[src/rtl/packet_slot_allocator_if.sv]
// Allocate/release handshake between a slot requester and packet_slot_allocator.
interface packet_slot_allocator_if #(
    parameter int unsigned NUM_ENTRIES = 8
);
    localparam int unsigned IDX_W = $clog2(NUM_ENTRIES);

    logic             alloc_req;
    logic             alloc_gnt;
    logic [IDX_W-1:0] alloc_index;
    logic             release_valid;
    logic [IDX_W-1:0] release_index;

    modport master (
        output alloc_req,
        output release_valid,
        output release_index,
        input  alloc_gnt,
        input  alloc_index
    );

    modport slave (
        input  alloc_req,
        input  release_valid,
        input  release_index,
        output alloc_gnt,
        output alloc_index
    );
endinterface

[src/rtl/packet_slot_allocator.sv]
// Free-slot bitmap owner: post-reset clear sweep, highest-index-first allocation,
// release handling with occupancy count and sticky error flags.
module next_free_index_comb #(
    parameter int unsigned NUM_ENTRIES = 8,
    parameter int unsigned IDX_W       = $clog2(NUM_ENTRIES)
) (
    input  logic [NUM_ENTRIES-1:0] free_map,
    output logic [IDX_W-1:0]       next_free_index,
    output logic                   next_free_index_valid
);
    // Ascending scan, so the highest free index is the last one written.
    always_comb begin
        next_free_index       = '0;
        next_free_index_valid = 1'b0;
        for (int unsigned i = 0; i < NUM_ENTRIES; i++) begin
            if (free_map[i]) begin
                next_free_index       = IDX_W'(i);
                next_free_index_valid = 1'b1;
            end
        end
    end
endmodule

module packet_slot_allocator #(
    parameter int unsigned NUM_ENTRIES = 8
) (
    input  logic                               clk,
    input  logic                               rst,
    packet_slot_allocator_if.slave             bus,
    output logic                               clear_en,
    output logic [$clog2(NUM_ENTRIES)-1:0]     clear_index,
    output logic                               init_busy,
    output logic [$clog2(NUM_ENTRIES+1)-1:0]   used_count,
    output logic                               full,
    output logic                               empty,
    input  logic                               err_clear,
    output logic                               err_double_free,
    output logic                               err_bad_index
);
    localparam int unsigned IDX_W = $clog2(NUM_ENTRIES);
    localparam int unsigned CNT_W = $clog2(NUM_ENTRIES + 1);

    typedef enum logic {INIT, READY} state_t;

    state_t                 state, next_state;
    logic [IDX_W-1:0]       sweep_cnt;
    logic [NUM_ENTRIES-1:0] bitmap;
    logic [IDX_W-1:0]       nf_index;
    logic                   nf_valid;
    logic                   sweep_last;
    logic                   alloc_fire;
    logic                   rel_bad;
    logic                   rel_double;
    logic                   rel_ok;

    next_free_index_comb #(
        .NUM_ENTRIES (NUM_ENTRIES),
        .IDX_W       (IDX_W)
    ) u_next_free (
        .free_map              (bitmap),
        .next_free_index       (nf_index),
        .next_free_index_valid (nf_valid)
    );

    always_ff @(posedge clk) begin
        if (rst) state <= INIT;
        else     state <= next_state;
    end

    always_comb begin
        next_state    = state;
        clear_en      = 1'b0;
        init_busy     = 1'b0;
        bus.alloc_gnt = 1'b0;
        case (state)
            INIT: begin
                clear_en  = 1'b1;
                init_busy = 1'b1;
                if (sweep_last) next_state = READY;
            end
            READY: bus.alloc_gnt = nf_valid;
            default: next_state = INIT;
        endcase
    end

    assign bus.alloc_index = nf_index;
    assign clear_index     = sweep_cnt;
    assign sweep_last      = (sweep_cnt == IDX_W'(NUM_ENTRIES - 1));

    // Out-of-range is checked first so the bitmap is never indexed past its end.
    always_comb begin
        alloc_fire = bus.alloc_req && bus.alloc_gnt;
        rel_bad    = 1'b0;
        rel_double = 1'b0;
        rel_ok     = 1'b0;
        if (state == READY && bus.release_valid) begin
            if ({1'b0, bus.release_index} >= (IDX_W + 1)'(NUM_ENTRIES)) rel_bad = 1'b1;
            else if (bitmap[bus.release_index])                         rel_double = 1'b1;
            else                                                        rel_ok = 1'b1;
        end
    end

    always_ff @(posedge clk) begin
        if (rst) begin
            sweep_cnt       <= '0;
            bitmap          <= '0;
            used_count      <= '0;
            err_double_free <= 1'b0;
            err_bad_index   <= 1'b0;
        end else begin
            if (state == INIT) begin
                bitmap[sweep_cnt] <= 1'b1;
                sweep_cnt         <= sweep_last ? '0 : sweep_cnt + 1'b1;
            end else begin
                if (alloc_fire) bitmap[bus.alloc_index]   <= 1'b0;
                if (rel_ok)     bitmap[bus.release_index] <= 1'b1;
                if (alloc_fire && !rel_ok)      used_count <= used_count + 1'b1;
                else if (rel_ok && !alloc_fire) used_count <= used_count - 1'b1;
            end
            // A new error in the same cycle overrides err_clear.
            if (err_clear)  err_double_free <= 1'b0;
            if (rel_double) err_double_free <= 1'b1;
            if (err_clear)  err_bad_index   <= 1'b0;
            if (rel_bad)    err_bad_index   <= 1'b1;
        end
    end

    assign full  = (used_count == CNT_W'(NUM_ENTRIES));
    assign empty = (used_count == '0);
endmodule

[src/flat_wrapper.sv]
// flat-port wrapper written by rule: the top's interface ports become plain ports
module packet_slot_allocator_flat 
#(
    parameter int unsigned NUM_ENTRIES = 8
)
  (clk, rst, clear_en, clear_index, init_busy, used_count, full, empty, err_clear, err_double_free, err_bad_index, bus_alloc_req, bus_release_valid, bus_release_index, bus_alloc_gnt, bus_alloc_index);
  packet_slot_allocator_if #(.NUM_ENTRIES(NUM_ENTRIES)) bus_i ();
  input  logic clk;
  input  logic rst;
  output logic clear_en;
  output logic [$clog2(NUM_ENTRIES)-1:0] clear_index;
  output logic init_busy;
  output logic [$clog2(NUM_ENTRIES+1)-1:0] used_count;
  output logic full;
  output logic empty;
  input  logic err_clear;
  output logic err_double_free;
  output logic err_bad_index;
  input wire logic [$bits(bus_i.alloc_req)-1:0] bus_alloc_req;
  input wire logic [$bits(bus_i.release_valid)-1:0] bus_release_valid;
  input wire logic [$bits(bus_i.release_index)-1:0] bus_release_index;
  output wire logic [$bits(bus_i.alloc_gnt)-1:0] bus_alloc_gnt;
  output wire logic [$bits(bus_i.alloc_index)-1:0] bus_alloc_index;
  assign bus_i.alloc_req = bus_alloc_req;
  assign bus_i.release_valid = bus_release_valid;
  assign bus_i.release_index = bus_release_index;
  assign bus_alloc_gnt = bus_i.alloc_gnt;
  assign bus_alloc_index = bus_i.alloc_index;
  packet_slot_allocator #(.NUM_ENTRIES(NUM_ENTRIES)) u_core (.clk(clk), .rst(rst), .bus(bus_i), .clear_en(clear_en), .clear_index(clear_index), .init_busy(init_busy), .used_count(used_count), .full(full), .empty(empty), .err_clear(err_clear), .err_double_free(err_double_free), .err_bad_index(err_bad_index));
endmodule
[config.mk]
export PLATFORM = ihp-sg13g2
export DESIGN_NAME = packet_slot_allocator_flat
export DESIGN_NICKNAME = d
export VERILOG_FILES = /design/src/rtl/packet_slot_allocator_if.sv /design/src/rtl/packet_slot_allocator.sv /design/src/flat_wrapper.sv
export SDC_FILE = /design/constraint.sdc
export NUM_CORES = 1
export LEC_CHECK = 0
export BUFFER_PORTS_ARGS = -buffer_cell sg13g2_buf_2
export CAP_MARGIN = 20
export CORE_UTILIZATION = 57
export DETAILED_ROUTE_END_ITERATION = 10
export GPL_TIMING_DRIVEN = 0
export PLACE_DENSITY = 0.81
export SETUP_SLACK_MARGIN = 0.05
export SKIP_CTS_REPAIR_TIMING = 1
export SYNTH_ARGS = -nofsm -noshare
export SYNTH_HDL_FRONTEND = slang
export SYNTH_HIERARCHICAL = 1
export SYNTH_SLANG_ARGS = --single-unit
[constraint.sdc]
create_clock -name clk -period 1.8 [get_ports clk]
set_clock_uncertainty 0.1 [all_clocks]
set_input_delay 0.09 -clock clk [delete_from_list [all_inputs] [get_ports clk]]
set_output_delay 0.09 -clock clk [all_outputs]
set_load 0.005 [all_outputs]
==> out/results.ini, run 1 <==
[pwr]
pwr-share-comb_pct = 15.8
p_leak_uw = 0.0752
p_clk_share_pct = 18.6
power_frac_seq_pct = 65.6
p_sw_uw = 178
netSwitchingFraction_pct = 21.4
p_int_uw = 653
ir_drop_v = 0.00473
power.density_nw_per_um2 = 292

[critical_path]
crit_slowest_cell = dlygate4sd3_1
arrival_ns = 1.65
end_kind = flip-flop
crit_fanout = 8
cp_top_family = buffers and inverters
cp_slowest_stage_delay_ns = 0.39
r2r.worst_path.cells = 8
path_depth = 9
critPathBufInv = 4
startpoint_type = primary input
worstPathCellList = dlygate4sd3_1 > buf_16 > buf_1 > mux2_1 > a22oi_1 > and4_1 > buf_8 > nand3_1 > a221oi_1
critPathRequiredTime_ns = 1.75
path_class = primary input to flip-flop

[routing]
via_per_inst = 6.14
ant_nets = 0
first_pass_iters = 4
initialDrtViolationCount = 126
routed_wl_um = 5080
vias = 1400
post-route-drc-count = 0
routedWlPerCell_um = 22.3

[clocking]
cts_inserted_buffers = 5
cts-root-buf = buf_2
clk_pin_slew_ns = 0.06
cts.sinks = 17
clkLatencyLatePin_ns = 0.20
htree_levels = 2
cts.path.max_buffers = 2
cts_tree = built

[sta]
hold_viol_final = 0
fin_crit_ns = 1.69
tns_ns = 0
setup_violations = 0
drv_fanout = 0
worst_pin_slew_ns = 0.233
fmax_mhz = 590
timing.final.crit_share_pct = 94.1
rsz0062_at_grt = no
maxSlewHeadroom_pct = 90.7
maxSlewViolCount = 0

[global_routing]
grtUsageTotal_pct = 7.57
grt_max_degree = 9
grt_pass1_vias = 1376
antenna_found_initial = 0
grt_pass1_wl_um = 8210
globalRoute.totalOverflow = 0

[floorplanning]
initial_utilization_pct = 61.3
die_area_sq_um = 9940
pin_count = 25
row_count = 16
fp.dieH_um = 99.7
nWellTaps = 0
core_sq_um = 3890
die_w_um = 99.7

[synthesis]
synth-seq-area-share_pct = 34.9
yosysWarnings = 5
synth_area_leaders = dfrbpq_1, mux2_1, nor2_1
synthesis.area_sq_um = 2380
ys_types = 32
syn_avg_cell_area_sq_um = 13.9
synth_top_cell_area_share_pct = 34.9
synth-seq-cells = 17
synth_area_leader_cell = dfrbpq_1
synth_cells = 171

[finish]
final_nets = 235
drive_gt1_share_pct = 14.5
num_antenna_cells = 0
fin_util_pct = 73.3
area_growth_pct = 19.6

[place]
gp_congestion = 0.510
dp_hpwl_um = 4000
port_buffers = 22

[min_path]
hold_depth = 3
hp-class = primary input to flip-flop

[status]
outcome = complete, no violations

[flow_run]
drv_cap = 0

==> metrics by stage <==
| step | worst slack [ns] | instances | total power (uW) | hold slack, ns | area [sq um] |
|---|---|---|---|---|---|
| 2_1_floorplan | 0.359 | 187 | 632 | 0.138 | 2500 |
| 3_3_place_gp | 0.151 | 209 | 670 | 0.192 | 2700 |
| 3_5_place_dp | 0.134 | 217 | 679 | 0.188 | 2760 |
| 4_1_cts | 0.0930 | 225 | 829 | -0.0317 | 2820 |
| 5_1_grt | 0.0408 | 228 | 869 | 0.0138 | 2850 |
| 6_report | 0.106 | 228 | 831 | 0.0366 | 2850 |
==> Yosys cell counts <==
master / count
a21oi_1: 6
a22oi_1: 5
buf_1: 8
nand2_1: 11
or2_1: 2
or4_1: 1
tielo: 1
o21ai_1: 7
and4_1: 4
nor4_1: 4
nand3b_1: 3
dfrbpq_1: 17
or2_2: 1
buf_2: 1
nor2b_2: 1
buf_8: 1
tiehi: 1
a221oi_1: 6
nand3_1: 10
mux2_1: 8
or3_2: 1
inv_1: 9
or3_1: 2
and3_1: 1
nand2b_1: 8
nor2b_1: 5
and2_1: 11
xnor2_1: 4
buf_16: 1
nand4_1: 3
nor2_1: 19
nor3_1: 9
==> logic make-up (layout without fill, tap and decap cells) <==
kind of cell           Yosys count  count (layout)  share of synthesized area [%]
AO/OA/AOI/OAI                   24              24                           10.9
XOR/XNOR                         4               4                           2.44
buffers and inverters           20              61                           7.76
flip-flops                      17              17                           34.9
multiplexers                     8               8                           6.09
other                            2              18                          0.609
AND/OR/NAND/NOR                 96              96                           37.3
==> metal layers <==
metal	up-vias	GRT usage, %	wire length, um
Metal2	620	19.2	2340
Metal1	709	-	-
Metal3	71	11.9	2370
Metal4	0	0.100	370
Metal5	-	0	0
==> cell type report <==
cell class / instances / area (sq um)
multi-input cells: 132 / 1350
fillers: 204 / 1040
flip-flops and latches: 17 / 833
repair buffers: 33 / 288
plain buffers: 11 / 136
tie cells: 18 / 131
inverters: 9 / 49.0
clock buffers: 5 / 45.4
clock inverters: 3 / 16.3
==> worst paths after layout <==
check,slack (ns),to,from
setup / recovery,0.11,u_core/bitmap[7],bus_release_index[0]
hold / removal,0.04,u_core/bitmap[3],rst
setup reg to reg,0.17,u_core/used_count[2],u_core/bitmap[7]
hold reg to reg,0.24,u_core/err_double_free,u_core/err_double_free
==> cells in the final DEF, fill, tap and decap left out <==
cell           count
buf_2             28
nor2_1            19
buf_1             18
dfrbpq_1          17
tiehi             17
inv_1             12
and2_1            11
nand2_1           11
nand3_1           10
nor3_1             9
mux2_1             8
nand2b_1           8
o21ai_1            7
a21oi_1            6
a221oi_1           6
nor2b_1            5
a22oi_1            5
nor4_1             4
and4_1             4
xnor2_1            4
nand4_1            3
nand3b_1           3
or2_1              2
or3_1              2
buf_16             1
nor2b_2            1
and3_1             1
buf_8              1
tielo              1
dlygate4sd3_1      1
or3_2              1
or2_2              1
or4_1              1
==> worst reg2reg max path, delay by kind of cell, from the launching register on <==
family / cells / stage delay, ns
simple gates: 6 / 0.95
flops: 1 / 0.24
buf+inv: 1 / 0.13
compound gates: 1 / 0.08
==> sequential cells by signal, indices dropped and copies added, names as in the netlist <==
| name | count |
|---|---|
| u_core/bitmap | 8 |
| u_core/state | 1 |
| u_core/err_double_free | 1 |
| u_core/clear_index | 3 |
| u_core/used_count | 4 |
==> power groups by stage <==
stage / registers [uW] / logic (uW) / clock network [uW]
floorplan: 552 / 80.4 / 0
global placement: 556 / 113 / 0
detailed placement: 554 / 124 / 0
CTS: 545 / 125 / 159
global route: 546 / 146 / 178
finish: 545 / 131 / 155
(Power assumes the default switching activity.)
==> run 2: changes to the inputs <==
- HOLD_SLACK_MARGIN: not set -> 0.15
==> out/results.ini, run 2 (same netlist as run 1, synthesis figures left out) <==
[status]
outcome = complete, no violations

[global_routing]
grt_pass1_wl_um = 8210  ; unchanged
grt_pass1_vias = 1376  ; unchanged
globalRoute.totalOverflow = 0  ; unchanged
grt_max_degree = 9  ; unchanged
grtUsageTotal_pct = 7.57  ; unchanged
antenna_found_initial = 0  ; unchanged

[floorplanning]
die_w_um = 99.7  ; unchanged
die_area_sq_um = 9940  ; unchanged
fp.dieH_um = 99.7  ; unchanged
nWellTaps = 0  ; unchanged
core_sq_um = 3890  ; unchanged
pin_count = 25  ; unchanged
row_count = 16  ; unchanged
initial_utilization_pct = 61.3  ; unchanged

[finish]
drive_gt1_share_pct = 14.2  ; -0.31 points
final_common_cell = buf_2
top_register = u_core/bitmap
fin_util_pct = 75.4  ; +2.1 points
num_antenna_cells = 0  ; unchanged
final_nets = 240  ; +2.1%
final_cell_mix = buf_2, nor2_1, buf_1, dfrbpq_1, tiehi
area_growth_pct = 23.0
largest_register_ffs = 8  ; unchanged

[clocking]
htree_levels = 2  ; unchanged
clkLatencyLatePin_ns = 0.20  ; about the same
cts-root-buf = buf_2
cts.path.max_buffers = 2  ; unchanged
clk_pin_slew_ns = 0.06  ; about the same
cts_tree = built
cts_inserted_buffers = 5  ; unchanged
cts.sinks = 17  ; unchanged

[routing]
first_pass_iters = 4  ; unchanged
ant_nets = 0  ; unchanged
routed_wl_um = 5200  ; +2.3%
vias = 1418  ; +1.3%
via_per_inst = 6.09  ; -0.89%
routedWlPerCell_um = 22.3  ; +0.13%
post-route-drc-count = 0  ; unchanged
initialDrtViolationCount = 127  ; +0.79%

[sta]
rsz0062_at_grt = no
timing.final.crit_share_pct = 95.7  ; +1.6 points
worst_pin_slew_ns = 0.233  ; +0.000222 ns
tns_ns = 0  ; unchanged
fin_crit_ns = 1.72  ; +0.0281 ns
drv_fanout = 0  ; unchanged
maxSlewHeadroom_pct = 90.7  ; about the same
fmax_mhz = 581  ; -1.6%
maxSlewViolCount = 0  ; unchanged
setup_violations = 0  ; unchanged
setup_ws_ns = 0.0774  ; -0.0281 ns
whs_ns = 0.188  ; +0.152 ns
hold_viol_final = 0  ; unchanged

[critical_path]
critPathRequiredTime_ns = 1.76  ; about the same
arrival_ns = 1.68  ; +0.03 ns
startpoint_type = primary input
crit_fanout = 8  ; unchanged
reg2reg_to = u_core/used_count[2]
r2r.worst_path.cells = 8  ; unchanged
rr_startpoint = u_core/bitmap[7]
end_kind = flip-flop
r2r_slack_ns = 0.17  ; about the same
path_class = primary input to flip-flop

[place]
pre_cts_ws_ns = 0.134  ; unchanged
port_buffers = 22  ; unchanged
dp_hpwl_um = 4000  ; unchanged
gp_congestion = 0.510  ; unchanged

[pwr]
power.density_nw_per_um2 = 286  ; -2.0%
ir_drop_v = 0.00364  ; -23%
p_leak_uw = 0.0720  ; -4.2%
total_power_uw = 838  ; +0.85%

[min_path]
min_to = u_core/used_count[1]
hold_start = bus_release_valid
hold_depth = 6  ; +3
hp-class = primary input to flip-flop

[flow_run]
drv_cap = 0  ; unchanged

run 2: cell types whose count changed in the layout (fill, tap and decap cells not counted):
cell,before,now
dlygate4sd3_1,1,6
run 2: final cells by class:
cell class / count / area, sq um
clock buffer: 5 / 45.4
sequential: 17 / 833
timing repair buffer: 38 / 370
multi-input combinational: 132 / 1350
tie: 18 / 131
fill: 197 / 958
inverter: 9 / 49.0
buffer: 11 / 136
clock inverter: 3 / 16.3
run 2: worst max path at each step:
stage / startpoint / endpoint / slack, ns / depth (start not counted)
floorplan: u_core/bitmap[6] / u_core/used_count[2] / 0.36 / 8
global placement: u_core/bitmap[6] / u_core/used_count[2] / 0.15 / 8
detailed placement: u_core/bitmap[6] / u_core/used_count[2] / 0.13 / 8
CTS: u_core/bitmap[6] / u_core/used_count[2] / 0.09 / 8
global route: bus_release_index[0] / u_core/bitmap[7] / 0.03 / 9
finish: bus_release_index[0] / u_core/bitmap[3] / 0.08 / 9
run 2: power breakdown:
group	internal (uW)	switching, uW	total, uW
combinational	67.5	70.5	138
sequential	531	14.2	545
clock	60.3	94.5	155
total	659	179	838
run 2: through the flow:
step,cells,instance area [sq um]
2_1_floorplan,187,2500
4_1_cts,225,2820
3_5_place_dp,217,2760
6_report,233,2930
5_1_grt,233,2930
3_3_place_gp,209,2700
run 2: critical path: stages:
cell           delay, ns
dlygate4sd3_1       0.40
buf_16              0.10
buf_1               0.15
mux2_1              0.21
a22oi_1             0.19
and4_1              0.23
buf_8               0.09
nand3_1             0.08
a221oi_1            0.15
run 2: metal layers:
| metal | wire length, um | part of all wire (%) | track usage (%) | vias to the layer above |
|---|---|---|---|---|
| Metal5 | 0 | 0 | 0 | - |
| Metal4 | 220 | 4.2 | 0.100 | 0 |
| Metal3 | 2360 | 45 | 11.9 | 58 |
| Metal2 | 2620 | 50 | 19.2 | 644 |
| Metal1 | - | - | - | 716 |
==> run 3: changes to the inputs <==
- ABC_AREA: not set -> 1
- CORE_UTILIZATION: 57 -> 56
==> out/results.ini, run 3 <==
[sta]
drv_fanout = 0  ; unchanged
maxSlewViolCount = 0  ; unchanged
timing.final.crit_share_pct = 92.4  ; -3.3 points
setup_violations = 0  ; unchanged
maxSlewHeadroom_pct = 87.3  ; -3.5 points
fin_crit_ns = 1.66  ; -0.0593 ns
rsz0062_at_grt = no
hold_viol_final = 0  ; unchanged
tns_ns = 0  ; unchanged
worst_pin_slew_ns = 0.320  ; +0.0866 ns
fmax_mhz = 601  ; +3.6%

[place]
port_buffers = 23  ; +4.5%
dpl.cell_count = 216  ; -0.46%
dp_hpwl_um = 3680  ; -8.1%
gp_congestion = 0.495  ; -2.9%

[floorplanning]
fp.dieH_um = 98.2  ; -1.5%
core_sq_um = 3800  ; -2.2%
initial_utilization_pct = 58.7  ; -2.6 points
nWellTaps = 0  ; unchanged
die_w_um = 98.2  ; -1.5%
row_count = 16  ; unchanged
die_area_sq_um = 9630  ; -3.0%
pin_count = 25  ; unchanged

[clocking]
cts_tree = built
cts_inserted_buffers = 5  ; unchanged
cts.path.max_buffers = 2  ; unchanged
cts-root-buf = buf_2
clk_pin_slew_ns = 0.06  ; about the same
cts.sinks = 17  ; unchanged
clkLatencyLatePin_ns = 0.19  ; about the same
htree_levels = 2  ; unchanged

[global_routing]
antenna_found_initial = 0  ; unchanged
grt_pass1_wl_um = 7220  ; -12%
grtUsageTotal_pct = 6.94  ; -0.64 points
grt_max_degree = 9  ; unchanged
globalRoute.totalOverflow = 0  ; unchanged
grt_pass1_vias = 1264  ; -8.1%

[routing]
routedWlPerCell_um = 20.4  ; -8.6%
via_per_inst = 5.65  ; -7.1%
wl_metal2_um = 2330  ; -11%
ant_nets = 0  ; unchanged
route.metal3.wl_um = 2110  ; -11%
vias = 1323  ; -6.7%
routed_wl_um = 4770  ; -8.2%
post-route-drc-count = 0  ; unchanged
initialDrtViolationCount = 129  ; +1.6%
first_pass_iters = 4  ; unchanged
dr_wl_metal4_um = 336  ; +53%

[finish]
final_cells = 234  ; +0.43%
final_cell_mix = buf_2, nand2_1, inv_1
drive_gt1_share_pct = 24.4  ; +10 points
top_register = u_core/bitmap
largest_register_ffs = 8  ; unchanged
final_common_cell = buf_2
multi_input_area_sq_um = 1210  ; -10%
num-fill-cells = 191  ; -3.0%
seq_area_sq_um = 833  ; unchanged
num_antenna_cells = 0  ; unchanged
area_growth_pct = 25.6
final_nets = 241  ; +0.42%

[synthesis]
ys_types = 28  ; -13%
synth_area_leader_cell = dfrbpq_1
synth_top_cell_area_share_pct = 37.3  ; +2.4 points
synth_area_leaders = dfrbpq_1, nand2_1, nand3_1
synth-seq-area-share_pct = 37.3  ; +2.4 points
synth_cells = 174  ; +1.8%
ys_top_cells_by_count = nand2_1, inv_1, dfrbpq_1, nor2_1, nand3_1
syn_avg_cell_area_sq_um = 12.8  ; -7.9%
synth-seq-cells = 17  ; unchanged
synthesis.area_sq_um = 2230  ; -6.3%
synth_most_common_cell = nand2_1
synth_ff_type = dfrbpq_1
yosysWarnings = 5  ; unchanged

[critical_path]
critPathRequiredTime_ns = 1.75  ; about the same
end_kind = flip-flop
arrival_ns = 1.62  ; -0.06 ns
crit_fanout = 8  ; unchanged
rr_startpoint = u_core/state
crit_start = bus_release_index[0]
cp_slowest_stage_delay_ns = 0.44  ; +0.04 ns
r2r_slack_ns = 0.17  ; about the same
worstPathCellList = buf_2 > dlygate4sd3_1 > nor2_2 > nand2_2 > nand2_2 > nor2_2 > nand3_1 > xnor2_1 > o21ai_1 > a21oi_1
path_class = primary input to flip-flop
crit_slowest_cell = dlygate4sd3_1
startpoint_type = primary input

[min_path]
hp-class = primary input to flip-flop
hold_start = bus_release_index[2]

[pwr]
p_leak_uw = 0.0777  ; +7.9%
ir_drop_v = 0.00411  ; +13%
power.density_nw_per_um2 = 287  ; +0.49%

[flow_run]
drv_cap = 0  ; unchanged

[status]
outcome = complete, no violations

run 3: critical path, delay by kind of cell:
kind,cells,cell delay (ns)
AOI/OAI and AO/OA,2,0.20
buffers and inverters,2,0.53
xor gates and xnor gates,1,0.34
and+or+nand+nor,5,0.46
run 3: layer usage:
layer	track usage (%)	part of all wire, %	up-vias
Metal5	0	0	-
Metal4	0.363	7.0	0
Metal3	11.2	44	55
Metal2	17.0	49	577
Metal1	-	-	691
run 3: through the flow:
step           cell area (sq um)  setup WS (ns)  utilization, %  hold slack [ns]  power, uW
6_report                    2810          0.137            73.8            0.150        806
4_1_cts                     2640          0.206            69.5           0.0103        796
3_5_place_dp                2580          0.217            67.8            0.212        652
3_3_place_gp                2560          0.308            67.3            0.196        649
2_1_floorplan               2350          0.463               -            0.104        612
5_1_grt                     2810         0.0499            73.8            0.153        840
run 3: cell families after synthesis:
| logic type | count (synthesis) | share of synthesized area [%] |
|---|---|---|
| compound gates | 30 | 14.2 |
| xor+xnor | 4 | 2.60 |
| buf+inv | 27 | 7.72 |
| flops | 17 | 37.3 |
| other cells | 2 | 0.650 |
| simple gates | 94 | 37.5 |
run 3: power by group:
| part | internal [uW] | switching, uW |
|---|---|---|
| Clock | 60.1 | 86.6 |
| Sequential | 529 | 14.4 |
| Combinational | 49.3 | 66.6 |
| Total | 638 | 168 |
run 3: final timing paths:
kind | to | cells past startpoint
max | u_core/used_count[1] | 10
min | u_core/bitmap[2] | 4
max reg2reg | u_core/used_count[1] | 8
min reg2reg | u_core/clear_index[0] | 2
run 3: cell type report:
type	count	area share, %
clock inverter	3	0.582
clock buffer	5	1.62
timing repair buffer	36	14.0
tie	18	4.66
sequential	17	29.7
inverter	23	5.05
multi-input combinational	128	43.3
buffer	4	1.10
